--- src/rtl/mem_arbiter.sv ---
// mem_arbiter: round-robin I/D cache line-burst arbiter for a shared synchronous SRAM
module mem_arbiter #(
    parameter int ADDR_W     = 16,
    parameter int DATA_W     = 32,
    parameter int LINE_WORDS = 4
) (
    input  logic                          clk,
    input  logic                          rst,
    input  logic                          i_req,
    input  logic [ADDR_W-1:0]             i_addr,
    output logic [DATA_W-1:0]             i_rd_data,
    output logic                          i_rd_valid,
    output logic [$clog2(LINE_WORDS)-1:0] i_rd_idx,
    output logic                          i_done,
    input  logic                          d_req,
    input  logic                          d_we,
    input  logic [ADDR_W-1:0]             d_addr,
    input  logic [DATA_W-1:0]             d_wr_data,
    output logic [$clog2(LINE_WORDS)-1:0] d_wr_idx,
    output logic [DATA_W-1:0]             d_rd_data,
    output logic                          d_rd_valid,
    output logic [$clog2(LINE_WORDS)-1:0] d_rd_idx,
    output logic                          d_done,
    output logic                          busy,
    output logic [ADDR_W-1:0]             rdaddress,
    output logic                          rden,
    output logic [ADDR_W-1:0]             wraddress,
    output logic                          wren,
    output logic [DATA_W-1:0]             write_data,
    input  logic [DATA_W-1:0]             read_data
);
    localparam int IW = $clog2(LINE_WORDS);
    localparam int OW = IW + 2;
    localparam logic [IW-1:0] KLAST = IW'(LINE_WORDS - 1);
    localparam logic [ADDR_W-1:0] LMASK = {{(ADDR_W-OW){1'b1}}, {OW{1'b0}}};
    typedef enum logic [1:0] {IDLE, RD_BURST, RD_DRAIN, WR_BURST} state_t;
    state_t state, state_nx;
    logic owner, last_grant, inflight, go, grant_d, rd, wr;
    logic [IW-1:0] k, inflight_idx;
    logic [ADDR_W-1:0] base, beat_addr;
    assign go        = i_req | d_req;
    // owner/last_grant encode 1 = D side; on a tie the side not granted last wins
    assign grant_d   = d_req & (!i_req | !last_grant);
    assign beat_addr = base + ADDR_W'({k, 2'b00});
    assign rd        = state == RD_BURST;
    assign wr        = state == WR_BURST;
    always_comb begin
        state_nx = state;
        case (state)
            IDLE:     state_nx = go ? ((grant_d && d_we) ? WR_BURST : RD_BURST) : IDLE;
            RD_BURST: state_nx = (k == KLAST) ? RD_DRAIN : RD_BURST;
            RD_DRAIN: state_nx = IDLE;
            WR_BURST: state_nx = (k == KLAST) ? IDLE : WR_BURST;
            default:  state_nx = IDLE;
        endcase
    end
    always_ff @(posedge clk) begin
        if (rst) begin
            state        <= IDLE;
            k            <= '0;
            owner        <= 1'b0;
            last_grant   <= 1'b1;
            base         <= '0;
            inflight     <= 1'b0;
            inflight_idx <= '0;
        end else begin
            state        <= state_nx;
            inflight     <= rd;
            inflight_idx <= k;
            k            <= (state == IDLE) ? '0 : k + 1'b1;
            if (state == IDLE && go) begin
                owner      <= grant_d;
                last_grant <= grant_d;
                base       <= (grant_d ? d_addr : i_addr) & LMASK;
            end
        end
    end
    assign busy       = state != IDLE;
    assign rden       = rd;
    assign rdaddress  = rd ? beat_addr : '0;
    assign wren       = wr;
    assign wraddress  = wr ? beat_addr : '0;
    assign d_wr_idx   = wr ? k : '0;
    assign write_data = wr ? d_wr_data : '0;
    assign i_rd_valid = inflight & !owner;
    assign d_rd_valid = inflight & owner;
    assign i_rd_data  = i_rd_valid ? read_data : '0;
    assign d_rd_data  = d_rd_valid ? read_data : '0;
    assign i_rd_idx   = i_rd_valid ? inflight_idx : '0;
    assign d_rd_idx   = d_rd_valid ? inflight_idx : '0;
    assign i_done     = (state == RD_DRAIN) & !owner;
    assign d_done     = ((state == RD_DRAIN) & owner) | (wr & (k == KLAST));
endmodule

--- config.mk ---
export PLATFORM = asap7
export DESIGN_NAME = mem_arbiter
export DESIGN_NICKNAME = d
export VERILOG_FILES = /design/src/rtl/mem_arbiter.sv
export SDC_FILE = /design/constraint.sdc
export NUM_CORES = 1
export LEC_CHECK = 0
export ABC_AREA = 1
export BUFFER_PORTS_ARGS = -buffer_cell BUFx2_ASAP7_75t_R
export CELL_PAD_IN_SITES_DETAIL_PLACEMENT = 0
export CELL_PAD_IN_SITES_GLOBAL_PLACEMENT = 1
export CORE_MARGIN = 2
export CORE_UTILIZATION = 22
export CORNER = WC
export CTS_BUF_LIST = BUFx8_ASAP7_75t_R BUFx16f_ASAP7_75t_R
export CTS_CLUSTER_SIZE = 12
export DETAILED_ROUTE_END_ITERATION = 8
export PLACE_DENSITY = 0.79
export SYNTH_ARGS = -nofsm -noshare
export SYNTH_HDL_FRONTEND = slang
export SYNTH_SLANG_ARGS = --single-unit
--- constraint.sdc ---
# times in ps, capacitances in fF
create_clock -name clk -period 310 [get_ports clk]
set_clock_uncertainty 15 [all_clocks]
set_input_delay 15.5 -clock clk [delete_from_list [all_inputs] [get_ports clk]]
set_output_delay 15.5 -clock clk [all_outputs]
set_load 0.5 [all_outputs]
--- asap7_excerpts/config.mk ---
# Some lines of asap7/config.mk
# The design's config.mk overrides what is set with ?=.
export DONT_USE_CELLS          = *x1p*_ASAP7* *xp*_ASAP7*
export DONT_USE_CELLS          += SDF* ICG*
export PLACE_DENSITY ?= 0.60
export MIN_ROUTING_LAYER       ?= M2
export MIN_CLK_ROUTING_LAYER   ?= M4
export MAX_ROUTING_LAYER       ?= M7
--- asap7_excerpts/tech.lef ---
# Some lines of asap7/lef/asap7_tech_1x_201209.lef
LAYER M1
  TYPE ROUTING ;
  DIRECTION VERTICAL ;
  PITCH 0.036 ;
  WIDTH 0.018 ;
END M1
LAYER M2
  TYPE ROUTING ;
  DIRECTION HORIZONTAL ;
  WIDTH 0.018 ;
  PITCH 0.045 0.036 ;
END M2
LAYER M3
  TYPE ROUTING ;
  DIRECTION VERTICAL ;
  PITCH 0.036 ;
  WIDTH 0.018 ;
END M3
LAYER M4
  TYPE ROUTING ;
  DIRECTION HORIZONTAL ;
  PITCH 0.048 ;
  WIDTH 0.024 ;
END M4
LAYER M5
  TYPE ROUTING ;
  DIRECTION VERTICAL ;
  PITCH 0.048 ;
  WIDTH 0.024 ;
END M5
LAYER M6
  TYPE ROUTING ;
  DIRECTION HORIZONTAL ;
  PITCH 0.064 ;
  WIDTH 0.032 ;
END M6
LAYER M7
  TYPE ROUTING ;
  DIRECTION VERTICAL ;
  PITCH 0.064 ;
  WIDTH 0.032 ;
  TYPE ROUTING ;
  DIRECTION VERTICAL ;
END M7
# Some lines of asap7/lef/asap7sc7p5t_28_R_1x_220121a.lef
SITE asap7sc7p5t
  CLASS CORE ;
  SIZE 0.054 BY 0.270 ;
END asap7sc7p5t
--- asap7_excerpts/setRC.tcl ---
# Some lines of asap7/setRC.tcl
# Resistance in kohm and capacitance in fF, per um of wire. Final timing uses extracted values instead.
set_layer_rc -layer M2 -resistance 4.62311E-02 -capacitance 1.84542E-01
set_layer_rc -layer M3 -resistance 3.63251E-02 -capacitance 1.53955E-01
set_layer_rc -layer M4 -resistance 2.03083E-02 -capacitance 1.89434E-01
set_layer_rc -layer M5 -resistance 1.93005E-02 -capacitance 1.71593E-01
set_layer_rc -layer M6 -resistance 1.18619E-02 -capacitance 1.76146E-01
set_layer_rc -layer M7 -resistance 1.25311E-02 -capacitance 1.47030E-01
set_wire_rc -signal -resistance 3.23151E-02 -capacitance 1.73323E-01
set_wire_rc -clock -resistance 5.13971E-02 -capacitance 1.44549E-01
--- asap7_excerpts/cells.lib ---
/* Excerpt of the cell library that the flow read, with its values unchanged. Cells: for some kinds
   of gate, the type with the most total area after synthesis of run 1. It also covers part of the
   worst setup path after synthesis of run 1. Delay tables are given for some arcs of that path, cut
   to the rows and columns near its slews and loads. Of an arc's conditions, only those that set its
   delay on the path are kept. Units and nominal conditions, the same in each file, are given once.
   Everything else is left out. */
/* asap7/lib/NLDM/asap7sc7p5t_AO_RVT_SS_nldm_211120.lib.gz */
library (asap7sc7p5t_AO_RVT_SS_nldm_211120) {
  delay_model : table_lookup;
  capacitive_load_unit (1,ff);
  leakage_power_unit : "1pW";
  time_unit : "1ps";
  voltage_unit : "1V";
  input_threshold_pct_fall : 50;
  input_threshold_pct_rise : 50;
  nom_temperature : 100;
  nom_voltage : 0.63;
  output_threshold_pct_fall : 50;
  output_threshold_pct_rise : 50;
  slew_lower_threshold_pct_fall : 10;
  slew_lower_threshold_pct_rise : 10;
  slew_upper_threshold_pct_fall : 90;
  slew_upper_threshold_pct_rise : 90;
  operating_conditions (PVT_0P63V_100C) {
    process : 1;
    temperature : 100;
    voltage : 0.63;
  }
  lu_table_template (delay_template_7x7_x1) {
    variable_1 : input_net_transition;
    variable_2 : total_output_net_capacitance;
  }
  cell (AOI21x1_ASAP7_75t_R) {
    area : 0.11664;
    pin (Y) {
      direction : output;
      function : "(!A1 * !B) + (!A2 * !B)";
      max_capacitance : 23.04;
      timing () {
        related_pin : "A2";
        timing_sense : negative_unate;
        timing_type : combinational;
        cell_rise (delay_template_7x7_x1) {
          index_1 ("10, 20, 40");
          index_2 ("0.36, 0.72, 1.44");
          values ( \
            "13.9075, 16.2542, 20.8773", \
            "16.424, 18.8221, 23.4439", \
            "19.9613, 22.8421, 28.1972" \
          );
        }
      }
    }
    pin (A1) {
      direction : input;
      capacitance : 1.02945;
      rise_capacitance : 1.02081;
      fall_capacitance : 1.02945;
    }
    pin (A2) {
      direction : input;
      capacitance : 0.885352;
      rise_capacitance : 0.885352;
      fall_capacitance : 0.883103;
    }
    pin (B) {
      direction : input;
      capacitance : 1.06635;
      rise_capacitance : 1.06635;
      fall_capacitance : 1.06424;
    }
  }
}
/* asap7/lib/NLDM/asap7sc7p5t_INVBUF_RVT_SS_nldm_220122.lib.gz */
library (asap7sc7p5t_INVBUF_RVT_SS_nldm_211120) {
  lu_table_template (delay_template_7x7_x1) {
    variable_1 : input_net_transition;
    variable_2 : total_output_net_capacitance;
  }
  cell (BUFx12f_ASAP7_75t_R) {
    area : 0.26244;
    pin (Y) {
      direction : output;
      function : "A";
      max_capacitance : 368.64;
      timing () {
        related_pin : "A";
        timing_sense : positive_unate;
        timing_type : combinational;
        cell_fall (delay_template_7x7_x1) {
          index_1 ("20, 40, 80, 160");
          index_2 ("5.76, 11.52");
          values ( \
            "29.0593, 32.5401", \
            "35.9052, 39.4659", \
            "45.8674, 49.6192", \
            "59.0847, 63.2252" \
          );
        }
      }
    }
    pin (A) {
      direction : input;
      capacitance : 2.17579;
      rise_capacitance : 2.17579;
      fall_capacitance : 2.17482;
    }
  }
  cell (INVx1_ASAP7_75t_R) {
    area : 0.04374;
    leakage_power () {
      value : 707.158;
    }
    pin (Y) {
      direction : output;
      function : "!A";
      max_capacitance : 46.08;
    }
    pin (A) {
      direction : input;
      capacitance : 0.578766;
      rise_capacitance : 0.578766;
      fall_capacitance : 0.578112;
    }
  }
  cell (INVx2_ASAP7_75t_R) {
    area : 0.05832;
    pin (Y) {
      direction : output;
      function : "!A";
      max_capacitance : 92.16;
      timing () {
        related_pin : "A";
        timing_sense : negative_unate;
        timing_type : combinational;
        cell_fall (delay_template_7x7_x1) {
          index_1 ("20, 40, 80");
          index_2 ("1.44, 2.88, 5.76");
          values ( \
            "12.669, 16.7959, 23.8112", \
            "17.0873, 22.8326, 31.5101", \
            "23.0666, 31.2309, 43.3065" \
          );
        }
      }
    }
    pin (A) {
      direction : input;
      capacitance : 1.10936;
      rise_capacitance : 1.10936;
      fall_capacitance : 1.10765;
    }
  }
}
/* asap7/lib/NLDM/asap7sc7p5t_OA_RVT_SS_nldm_211120.lib.gz */
library (asap7sc7p5t_OA_RVT_SS_nldm_211120) {
  lu_table_template (delay_template_7x7_x1) {
    variable_1 : input_net_transition;
    variable_2 : total_output_net_capacitance;
  }
  cell (OAI21x1_ASAP7_75t_R) {
    area : 0.11664;
    leakage_power () {
      value : 1909.21;
    }
    pin (Y) {
      direction : output;
      function : "(!A1 * !A2) + (!B)";
      max_capacitance : 46.08;
      timing () {
        related_pin : "B";
        timing_sense : negative_unate;
        timing_type : combinational;
        when : "(!A1 * A2)";
        cell_rise (delay_template_7x7_x1) {
          index_1 ("10, 20");
          index_2 ("0.72, 1.44");
          values ( \
            "10.0021, 12.4443", \
            "13.127, 16.0985" \
          );
        }
      }
    }
    pin (A1) {
      direction : input;
      capacitance : 1.02824;
      rise_capacitance : 1.02824;
      fall_capacitance : 1.01848;
    }
    pin (A2) {
      direction : input;
      capacitance : 0.874367;
      rise_capacitance : 0.874367;
      fall_capacitance : 0.872499;
    }
    pin (B) {
      direction : input;
      capacitance : 1.16756;
      rise_capacitance : 1.16664;
      fall_capacitance : 1.16756;
    }
  }
}
/* asap7/lib/NLDM/asap7sc7p5t_SEQ_RVT_SS_nldm_220123.lib */
library (asap7sc7p5t_SEQ_RVT_SS_nldm_220123) {
  lu_table_template (delay_template_7x7) {
    variable_1 : input_net_transition;
    variable_2 : total_output_net_capacitance;
  }
  cell (DFFHQNx1_ASAP7_75t_R) {
    area : 0.2916;
    leakage_power () {
      value : 3148.24;
    }
    pin (QN) {
      direction : output;
      function : "IQN";
      max_capacitance : 46.08;
      timing () {
        related_pin : "CLK";
        timing_sense : non_unate;
        timing_type : rising_edge;
        cell_fall (delay_template_7x7) {
          index_1 ("5, 10");
          index_2 ("2.88, 5.76");
          values ( \
            "90.3294, 109.369", \
            "92.1511, 111.196" \
          );
        }
      }
    }
    pin (CLK) {
      direction : input;
      capacitance : 0.446638;
      rise_capacitance : 0.446567;
      fall_capacitance : 0.446638;
    }
    pin (D) {
      direction : input;
      capacitance : 0.524726;
      rise_capacitance : 0.524726;
      fall_capacitance : 0.518657;
    }
    ff (IQN,IQNN) {
      clocked_on : "CLK";
      next_state : "!D";
    }
  }
}
/* asap7/lib/NLDM/asap7sc7p5t_SIMPLE_RVT_SS_nldm_211120.lib.gz */
library (asap7sc7p5t_SIMPLE_RVT_SS_nldm_211120) {
  cell (AND2x2_ASAP7_75t_R) {
    area : 0.08748;
    leakage_power () {
      value : 2258.46;
    }
    pin (Y) {
      direction : output;
      function : "(A * B)";
      max_capacitance : 92.16;
    }
    pin (A) {
      direction : input;
      capacitance : 0.447496;
      rise_capacitance : 0.447496;
      fall_capacitance : 0.437154;
    }
    pin (B) {
      direction : input;
      capacitance : 0.490388;
      rise_capacitance : 0.489888;
      fall_capacitance : 0.490388;
    }
  }
  cell (NOR2x1_ASAP7_75t_R) {
    area : 0.08748;
    leakage_power () {
      value : 1352.53;
    }
    pin (Y) {
      direction : output;
      function : "(!A * !B)";
      max_capacitance : 46.08;
    }
    pin (A) {
      direction : input;
      capacitance : 0.940205;
      rise_capacitance : 0.913092;
      fall_capacitance : 0.940205;
    }
    pin (B) {
      direction : input;
      capacitance : 0.955654;
      rise_capacitance : 0.955654;
      fall_capacitance : 0.953931;
    }
  }
}
Word level (Yosys, flattened, before mapping)

Index checks and enable logic that the tools add are counted.

Bits in registers: 21
Input bits: 101
Output and inout bits: 141
Logic and storage cells: 44

$add $sub $neg: 2
Equality and inequality tests: 4
Mux-type cells: 14
Bitwise operators: 9
Reductions and logical operators: 8

Operators with widths:

| kind                                                                   | count |
|---|---|
| 32-bit 2-to-1 mux                                                      | 3 |
| 16-bit 2-to-1 mux                                                      | 3 |
| 16-bit by 4-bit adder with 16-bit output                               | 1 |
| 2-bit 2-to-1 mux                                                       | 7 |
| 2-bit case mux with 4 select lines                                     | 1 |
| 1-bit AND                                                              | 6 |
| 2-bit equality test (second input constant)                            | 3 |
| 1-bit logical NOT                                                      | 3 |
| 1-bit OR                                                               | 3 |
| 2-bit by 1-bit adder with 2-bit output (second input constant)         | 1 |
| 2-bit by 1-bit equality test with 1-bit output (second input constant) | 1 |
| 1-bit logical AND                                                      | 2 |
| 2-bit logical NOT                                                      | 1 |
| 2-bit nonzero test                                                     | 1 |
| 2-bit OR reduction                                                     | 1 |

Depth between registers and ports, before layout

Gate-level depths: netlist of run 1.

Depth in word-level cells: 7
Depth in mapped cells: 7

Least setup slack after synthesis of run 1

Ideal clock, no wire load.

Kind: register -> register
From: reg state[1]
To: reg base[10]
Library setup time: 30.0 ps
Data arrival time: 289.4 ps
Data required time: 265.0 ps
Path slack: -24.4 ps
Cell stages (with the launch flop): 7
Buffers on the path: 1
Period minus slack after synthesis: 334.4 ps
Cells stage by stage: DFFHQNx1 -> NAND2x2 -> NOR2x2 -> BUFx12f -> OAI21x1 -> INVx2 -> AOI21x1

Longest elaborated chain between the ends: 2

RTL lines:

| item                   | line | RTL |
|---|---|---|
| from (decl)            | 37   | `state_t state, state_nx;` |
| from (signal assigned) | 67   | `state <= state_nx;` |
| 2-bit logical NOT      | 71   | `if (state == IDLE && go) begin` |
| 1-bit logical AND      | 71   |  |
| to (signal assigned)   | 74   | `base <= (grant_d ? d_addr : i_addr) & LMASK;` |
| to (decl)              | 40   | `logic [ADDR_W-1:0] base, beat_addr;` |

Every way passes these cells.
A chain may end at the register's enable or synchronous reset.

Worst setup path after layout of run 1

From: reg inflight
To: out d_rd_data[2]

Longest elaborated chain between the ends: 2

RTL lines:

| item                   | line | RTL |
|---|---|---|
| from (decl)            | 38   | `logic owner, last_grant, inflight, go, grant_d, rd, wr;` |
| from (signal assigned) | 68   | `inflight <= rd;` |
| 1-bit AND              | 86   | `assign d_rd_valid = inflight & owner;` |
| 32-bit 2-to-1 mux      | 88   | `assign d_rd_data = d_rd_valid ? read_data : '0;` |
| to (decl)              | 20   | `output logic [DATA_W-1:0] d_rd_data,` |

Every way passes these cells.

The excerpt's cells in the synthesized netlist of run 1

Instances and area:

| cell                          | count | area (sq um) |
|---|---|---|
| AND2x2                        | 80    | 6.998 |
| DFFHQNx1                      | 21    | 6.124 |
| OAI21x1                       | 26    | 3.033 |
| NOR2x1                        | 23    | 2.012 |
| INVx1                         | 43    | 1.881 |
| AOI21x1                       | 15    | 1.750 |
| INVx2                         | 6     | 0.350 |
| BUFx12f                       | 1     | 0.262 |
| types not in the excerpt (12) | 92    | 7.975 |
| total                         | 307   | 30.385 |

Worst setup path after synthesis of run 1, arc by arc

Ideal clock, no wire load.

Kind: register -> register
Clock arrival at the launching flip-flop: 0.0 ps

Arcs:

| cell     | arc       | edge in and out | input transition (ps) | output load (fF) | arc delay (ps) | output arrival (ps) |
|---|---|---|---|---|---|---|
| DFFHQNx1 | CLK -> QN | rise -> fall    | 0.0                   | 4.69             | 100.5          | 100.5 |
| NAND2x2  | A -> Y    | fall -> rise    | 71.7                  | 4.34             | 47.4           | 147.9 |
| NOR2x2   | A -> Y    | rise -> fall    | 54.5                  | 10.64            | 53.2           | 201.1 |
| BUFx12f  | A -> Y    | fall -> fall    | 66.3                  | 10.55            | 45.5           | 246.6 |
| OAI21x1  | B -> Y    | fall -> rise    | 19.2                  | 1.11             | 14.5           | 261.1 |
| INVx2    | A -> Y    | rise -> fall    | 29.5                  | 0.88             | 12.9           | 273.9 |
| AOI21x1  | A2 -> Y   | fall -> rise    | 12.0                  | 0.52             | 15.5           | 289.4 |

Data arrival time: 289.4 ps
Data required time: 265.0 ps
Path slack: -24.4 ps

==> summary.txt, run 1 <==
Max-slew violation count - 0
Power per Cell Area - 4040 mW/mm^2
Detailed-route via count - 3655
Worst hold endpoint - base[8]
Effective utilization at floorplan - 23.0%
Post-Place Setup Slack - -11.7 ps
Violated checks - setup timing
R2R cell count - 7
Mean routed wirelength per cell - 2.17 um
Part of the total power dissipated in combinational logic - 47.3%
Final cycle utilization of the critical path - 117%
Detailed-router iteration count before antenna repair - 2
Type of element launching the critical path - flop
Startpoint of the most critical hold path - d_addr[8]
Number of instances on the worst hold path - 4
Via count of the first global-routing pass - 3654
Reg-to-reg setup timing slack - -20 ps
Share of final-layout standard cells stronger than drive strength 1 - 68.9%
Worst flop-to-flop path startpoint - state[1]
Post-Route Setup TNS - -5875 ps
Number of buffers on the longest clock path - 2
Worst vdd ir - 1.58 mV
Data required, critical path - 280 ps
Adder-cell area share of the yosys netlist - 0%
Parity-gate share of the synthesized area counting xor and xnor cells - 0%
H-tree depth - 1
Post-synthesis share of cell area spent on and, or, nand and nor gates - 47.1%
Total M3 wirelength after detailed routing - 603 um
Setup Crit Path Kind - flop to primary output
WP data arrival - 333 ps
Total of max-cap violations - 0
Area of the mapped netlist - 30.4 um^2
Total CTS buffers - 3
Setup Viol. Count Final - 151
End of the worst register-to-register path - base[14]
Chip width - 15.8 um
Measured slew at the worst slew-check pin - 88.6 ps
HPWL after detailed placement - 1190 um
Maximum number of pins on one net before global-route repair - 23
Latest clock arrival within the worst-skew pair - 64 ps
Cell-internal power - 157 uW
DRT Wirelength - 1470 um
Element type at the critical path end - primary output
Violation count after the first detailed-route iteration - 50
Upper clock frequency limit - 2.75 GHz
Cell leakage power - 1.11 uW
Wire length of the first global-routing pass - 2090 um
Min Clock Period, post-route - 364 ps
Area delta synth->final - 91.6%
Fraction of the mapped netlist area in compound gates - 16.7%
Cells after synthesis - 307
Routed length on M2 - 508 um
Top-level port count - 242
Gp weighted congestion - 0.562
Sequential standard cell area - 6.14 um^2
Final routed DRC violation total - 0
Clock tree root driver cell - BUFx8
Die area - 248 um^2
Area occupied by multi-input gates - 20.4 um^2
Detail Route Antenna Nets - 0
Flop pwr share - 32.7%
Count of endpoints failing hold in the final timing report - 0
Core region area - 132 um^2
Relative slew slack - 72.3%
Yosys warning count - 1
Clock tree from TritonCTS - built
Total of buffers placed on input and output ports - 229
Chip height - 15.8 um
P_sw - 76.9 uW
GRT Util Overall - 6.64%
Worst hold-check path type - input port to flop
Proportion of power drawn by the clock network - 20.0%
Vias per std cell - 5.41
Length of routed M4 wiring - 212 um
Result of the run - complete, but fails checks
Final critical-path setup slack - -53.7 ps
Avg Cell Area, Syn - 0.0990 um^2
Number of diodes - 0
CP Max Fanout - 4
Overflow left after global routing - 0
Share of synthesized area occupied by flip-flops and latches - 20.2%
Number of library cell types mapped by synthesis - 20
Unrepaired setup endpoints after global routing - true
Fin util - 44.0%
CTS Sinks - 21
Switching share of total power - 32.7%
Post-synthesis register bit count - 21
Number of nets at the end of the flow - 693
Main combinational cell family by area after synthesis - simple AND/OR/NAND/NOR gates
Number of placement rows - 42
Final Power - 235 uW
CTS clk-pin slew, worst paths - 25 ps
Fillers - 695
## state kept, by name, summed over array words and instances (netlist names)
signal	count
state	2
k	2
last_grant	1
inflight	1
inflight_idx	2
base	12
owner	1
## Yosys cell counts
library cell,count,area share (%)
AND2x2,80,23
AND3x1,38,11
AND4x1,1,0.34
AO21x1,1,0.29
AOI21x1,15,5.8
BUFx12f,1,0.86
BUFx2,23,5.5
BUFx3,3,0.86
BUFx4f,1,0.38
BUFx6f,2,0.96
DFFHQNx1,21,20
INVx1,43,6.2
INVx2,6,1.2
NAND2x1,18,5.2
NAND2x2,1,0.48
NOR2x1,23,6.6
NOR2x2,1,0.48
OA21x2,2,0.67
OAI21x1,26,10
TIELOx1,1,0.14
## worst max-delay path, cell delays in order (launching register included)
cell      delay [ps]
DFFHQNx1         105
NOR2x2            44
BUFx6f            38
BUFx6f            29
AND2x4            27
BUFx3             25
## area by class of cell
type                       instances  area share (%)
tap                               84            4.21
multi-input combinational        206            35.1
clock inverter                     1           0.100
clock buffer                       3           0.901
timing repair buffer             307            44.9
sequential                        21            10.5
inverter                          49            3.96
tie                                4           0.300
## power groups by stage
stage               combinational [uW]  clock, uW  sequential, uW
finish                             111       47.2            77.0
global route                       118       50.5            77.3
CTS                                110       47.8            77.0
detailed placement                91.8          0            79.2
global placement                  90.6          0            79.1
floorplan                         56.0          0            78.2
## layer usage
metal / up-vias / share of wire (%) / track usage [%]
M1: 1488 / - / -
M2: 1746 / 35 / 12.7
M3: 310 / 41 / 12.6
M4: 111 / 14 / 3.69
M5: 0 / 9.7 / 3.67
M6: 0 / 0 / 0
M7: - / 0 / 0
## how the worst max path moves through the flow
stage / endpoint / slack (ps) / from / cells after the start
3_3_place_gp: d_wr_idx[0] / -9 / state[0] / 5
6_report: d_rd_data[2] / -54 / inflight / 5
5_1_grt: d_rd_data[2] / -65 / inflight / 5
2_1_floorplan: base[10] / -21 / state[1] / 6
3_5_place_dp: wraddress[2] / -12 / state[0] / 5
4_1_cts: wraddress[3] / -55 / state[0] / 5
## cell families after synthesis
family / count (synthesis)
buffers and inverters: 79
AND/OR/NAND/NOR: 162
AO/OA/AOI/OAI: 44
flip-flops: 21
other: 1
## layout by cell type (no fill, tap or decap), drive strengths merged
cell type  count
AOI21         15
AND4           1
NOR2          24
NAND2         19
AO21           1
OAI21         26
INV           50
TIELO          4
OA21           2
AND3          38
BUF          310
AND2          80
DFFHQN        21
## through the flow
| step | hold WS (ps) | cells | cell area (um^2) |
|---|---|---|---|
| after floorplan | 14.4 | 310 | 30.6 |
| after global routing | 0.494 | 675 | 58.2 |
| after CTS | 0.254 | 673 | 56.8 |
| after detailed placement | 40.2 | 615 | 49.4 |
| final | 1.34 | 675 | 58.2 |
| after global placement | 37.4 | 615 | 49.4 |
## what timing repair did
item | CTS | global route
gates resized for setup | 100 | 41
hold endpoints to repair | 17 | 0
hold buffers | 37 | 0
setup buffers | 9 | 2
cloned | 8 | 2
endpoints found under the setup margin | 137 | 152
pin swaps | 12 | 13
Power figures use the tool's default switching activity.
==> inputs of run 2 (changes only) <==
--- a/config.mk
+++ b/config.mk
@@ -13,9 +13,11 @@
 export CORE_UTILIZATION = 22
 export CORNER = WC
 export CTS_BUF_LIST = BUFx8_ASAP7_75t_R BUFx16f_ASAP7_75t_R
+export CTS_CLUSTER_DIAMETER = 15
 export CTS_CLUSTER_SIZE = 12
 export DETAILED_ROUTE_END_ITERATION = 8
-export PLACE_DENSITY = 0.79
+export GPL_ROUTABILITY_DRIVEN = 0
+export PLACE_DENSITY_LB_ADDON = 0.1
 export SYNTH_ARGS = -nofsm -noshare
 export SYNTH_HDL_FRONTEND = slang
 export SYNTH_SLANG_ARGS = --single-unit
==> run 2 against run 1 <==
Maximum frequency rose by 2.7%. Final cell count is the same. Final area increased by 0.38%. Highest routed layer unchanged. Wire length fell by 6.3%. Sequential power is essentially flat. Count of clock-buffer cells in the layout unchanged. Register-to-register slack better by 12 ps. Worst setup slack better by 9.4 ps. The run still ends with setup timing unresolved. Global-route usage fell by 0.48 points. Non-clock buffer count stayed put.
==> summary.txt, run 2 (synthesis results as in run 1) <==
Wire length of the first global-routing pass - 1950 um (was 2090 um)
Effective utilization at floorplan - 23.0% (unchanged)
Part of the total power dissipated in combinational logic - 47.2% (was 47.3%)
Count of non-filler cells in the finished layout - 675 (unchanged)
Worst hold-check path type - input port to flop (unchanged)
WP data arrival - 324 ps (was 333 ps)
Length of routed M4 wiring - 208 um (was 212 um)
Vias per std cell - 5.33 (was 5.41)
Core region area - 132 um^2 (unchanged)
Post-placement cell count - 615 (unchanged)
Number of placement rows - 42 (unchanged)
Final critical-path setup slack - -44.3 ps (was -53.7 ps)
Switching share of total power - 33.1% (was 32.7%)
Post-Route Setup TNS - -5173 ps (was -5875 ps)
CTS Sinks - 21 (unchanged)
Reg-to-reg setup timing slack - -9 ps (was -20 ps)
Cell leakage power - 1.10 uW (was 1.11 uW)
Number of buffers on the longest clock path - 2 (unchanged)
Total of buffers placed on input and output ports - 229 (unchanged)
Proportion of power drawn by the clock network - 20.3% (was 20.0%)
Type of element launching the critical path - flop (unchanged)
Detailed-router iteration count before antenna repair - 2 (unchanged)
Worst setup path start - state[1] (was inflight)
Unrepaired setup endpoints after global routing - true (unchanged)
Detailed-route via count - 3597 (was 3655)
Max FFs per register - 12 (unchanged)
Relative slew slack - 64.8% (was 72.3%)
CP Max Fanout - 5 (was 4)
P_sw - 78.5 uW (was 76.9 uW)
Most frequent cells in the layout - BUFx2, AND2x2, INVx1 (was BUFx2, AND2x2, BUFx3)
Overflow left after global routing - 0 (unchanged)
Area delta synth->final - 92.4% (was 91.6%)
Top-level port count - 242 (unchanged)
Final Power - 237 uW (was 235 uW)
Latest clock arrival within the worst-skew pair - 65 ps (was 64 ps)
Data required, critical path - 280 ps (about the same)
Fillers - 731 (was 695)
Setup Crit Path Kind - flop to primary output (unchanged)
Final cycle utilization of the critical path - 114% (was 117%)
Share of final-layout standard cells stronger than drive strength 1 - 69.7% (was 68.9%)
Count of endpoints failing hold in the final timing report - 0 (unchanged)
Clock tree from TritonCTS - built (unchanged)
Total M3 wirelength after detailed routing - 549 um (was 603 um)
GRT Util Overall - 6.17% (was 6.64%)
Commonest non-fill, non-tap cell in the layout - BUFx2 (unchanged)
Cell-internal power - 157 uW (about the same)
Startpoint of the most critical hold path - d_addr[4] (was d_addr[8])
CTS clk-pin slew, worst paths - 25 ps (about the same)
R2R cell count - 7 (unchanged)
Die area - 248 um^2 (unchanged)
Worst flop-to-flop path startpoint - state[1] (unchanged)
Power per Cell Area - 4050 mW/mm^2 (was 4040 mW/mm^2)
Element type at the critical path end - primary output (unchanged)
Clock tree root driver cell - BUFx8 (unchanged)
Number of nets at the end of the flow - 693 (unchanged)
Via count of the first global-routing pass - 3443 (was 3654)
HPWL after detailed placement - 1130 um (was 1190 um)
Upper clock frequency limit - 2.82 GHz (was 2.75 GHz)
Setup Viol. Count Final - 149 (was 151)
Register with the most flip-flops - base (unchanged)
Chip height - 15.8 um (unchanged)
DRT Wirelength - 1370 um (was 1470 um)
Fin util - 44.2% (was 44.0%)
Chip width - 15.8 um (unchanged)
Mean routed wirelength per cell - 2.04 um (was 2.17 um)
Detail Route Antenna Nets - 0 (unchanged)
Violation count after the first detailed-route iteration - 23 (was 50)
End of the worst register-to-register path - base[4] (was base[14])
H-tree depth - 1 (unchanged)
Worst hold endpoint - base[4] (was base[8])
Maximum number of pins on one net before global-route repair - 31 (was 23)
Violated checks - setup timing (unchanged)
Total of max-cap violations - 0 (unchanged)
Post-placement cell area - 49.4 um^2 (about the same)
Total CTS buffers - 3 (unchanged)
Measured slew at the worst slew-check pin - 113 ps (was 88.6 ps)
Finished layout cell area - 58.5 um^2 (was 58.2 um^2)
Number of instances on the worst hold path - 4 (unchanged)
Number of diodes - 0 (unchanged)
Min Clock Period, post-route - 354 ps (was 364 ps)
Max-slew violation count - 0 (unchanged)
Flop pwr share - 32.5% (was 32.7%)
Worst vdd ir - 1.76 mV (was 1.58 mV)
Final routed DRC violation total - 0 (unchanged)
Result of the run - complete, but fails checks (unchanged)
Routed length on M2 - 479 um (was 508 um)
-- run 2: cell types whose count changed in the layout (fill, tap and decap cells not counted) --
cell     before  now
AND2x4       15   19
NAND2x2       1    2
INVx4         1    0
BUFx4f        0    1
BUFx3        60   29
NOR2x1       20   17
AND2x2       65   61
BUFx10        0    1
BUFx5         0    1
BUFx2       212  240
INVx2         7    9
INVx1        41   40
NAND2x1      18   17
NOR2x2        4    7
-- run 2: worst max-delay path by stage --
stage	end	cells after the start
floorplan	base[10]	6
global placement	rdaddress[2]	5
detailed placement	rdaddress[2]	5
CTS	write_data[10]	4
global route	d_rd_data[18]	5
finish	rdaddress[12]	5
-- run 2: stage by stage --
stage	hold slack (ps)	setup WS, ps
5_1_grt	2.84	-54.5
2_1_floorplan	14.4	-20.8
4_1_cts	0.650	-44.2
3_3_place_gp	37.3	2.45
6_report	0.455	-44.3
3_5_place_dp	37.8	2.86
-- run 2: cell type report --
type / count / area [um^2] / share of cell area [%]
clock inverters: 1 / 0.0437 / 0.0748
well taps: 84 / 2.45 / 4.19
multi-input cells: 206 / 20.9 / 35.7
inverters: 49 / 2.30 / 3.94
tie cells: 4 / 0.175 / 0.299
repair buffers: 307 / 25.9 / 44.4
flip-flops and latches: 21 / 6.14 / 10.5
clock buffers: 3 / 0.525 / 0.898
-- run 2: worst max-delay path, cell delays in order, from the launching register on --
cell and delay [ps]:
DFFHQNx1 98, BUFx3 43, NAND2x2 32, BUFx6f 40, NOR2x1 16, BUFx3 30
-- run 2: power by group through the flow --
stage	sequential [uW]	clock [uW]	combinational (uW)
floorplan	78.2	0	56.0
global placement	79.0	0	90.4
detailed placement	79.1	0	90.5
CTS	76.8	48.5	105
global route	77.5	50.4	118
finish	77.1	48.1	112
-- run 2: repair_timing --
item,in CTS,in global routing
setup buffers,6,3
pin swaps,9,7
endpoints found under the setup margin,136,150
cloned,4,4
gates resized for setup,64,62
hold endpoints to repair,17,0
hold buffers,39,0
-- run 2: per-layer routing --
layer / track usage (%) / vias up / share of wire [%]
M7: 0 / - / 0
M5: 3.19 / 0 / 9.9
M1: - / 1488 / -
M2: 12.0 / 1710 / 35
M4: 3.87 / 118 / 15
M3: 11.3 / 281 / 40
M6: 0 / 0 / 0
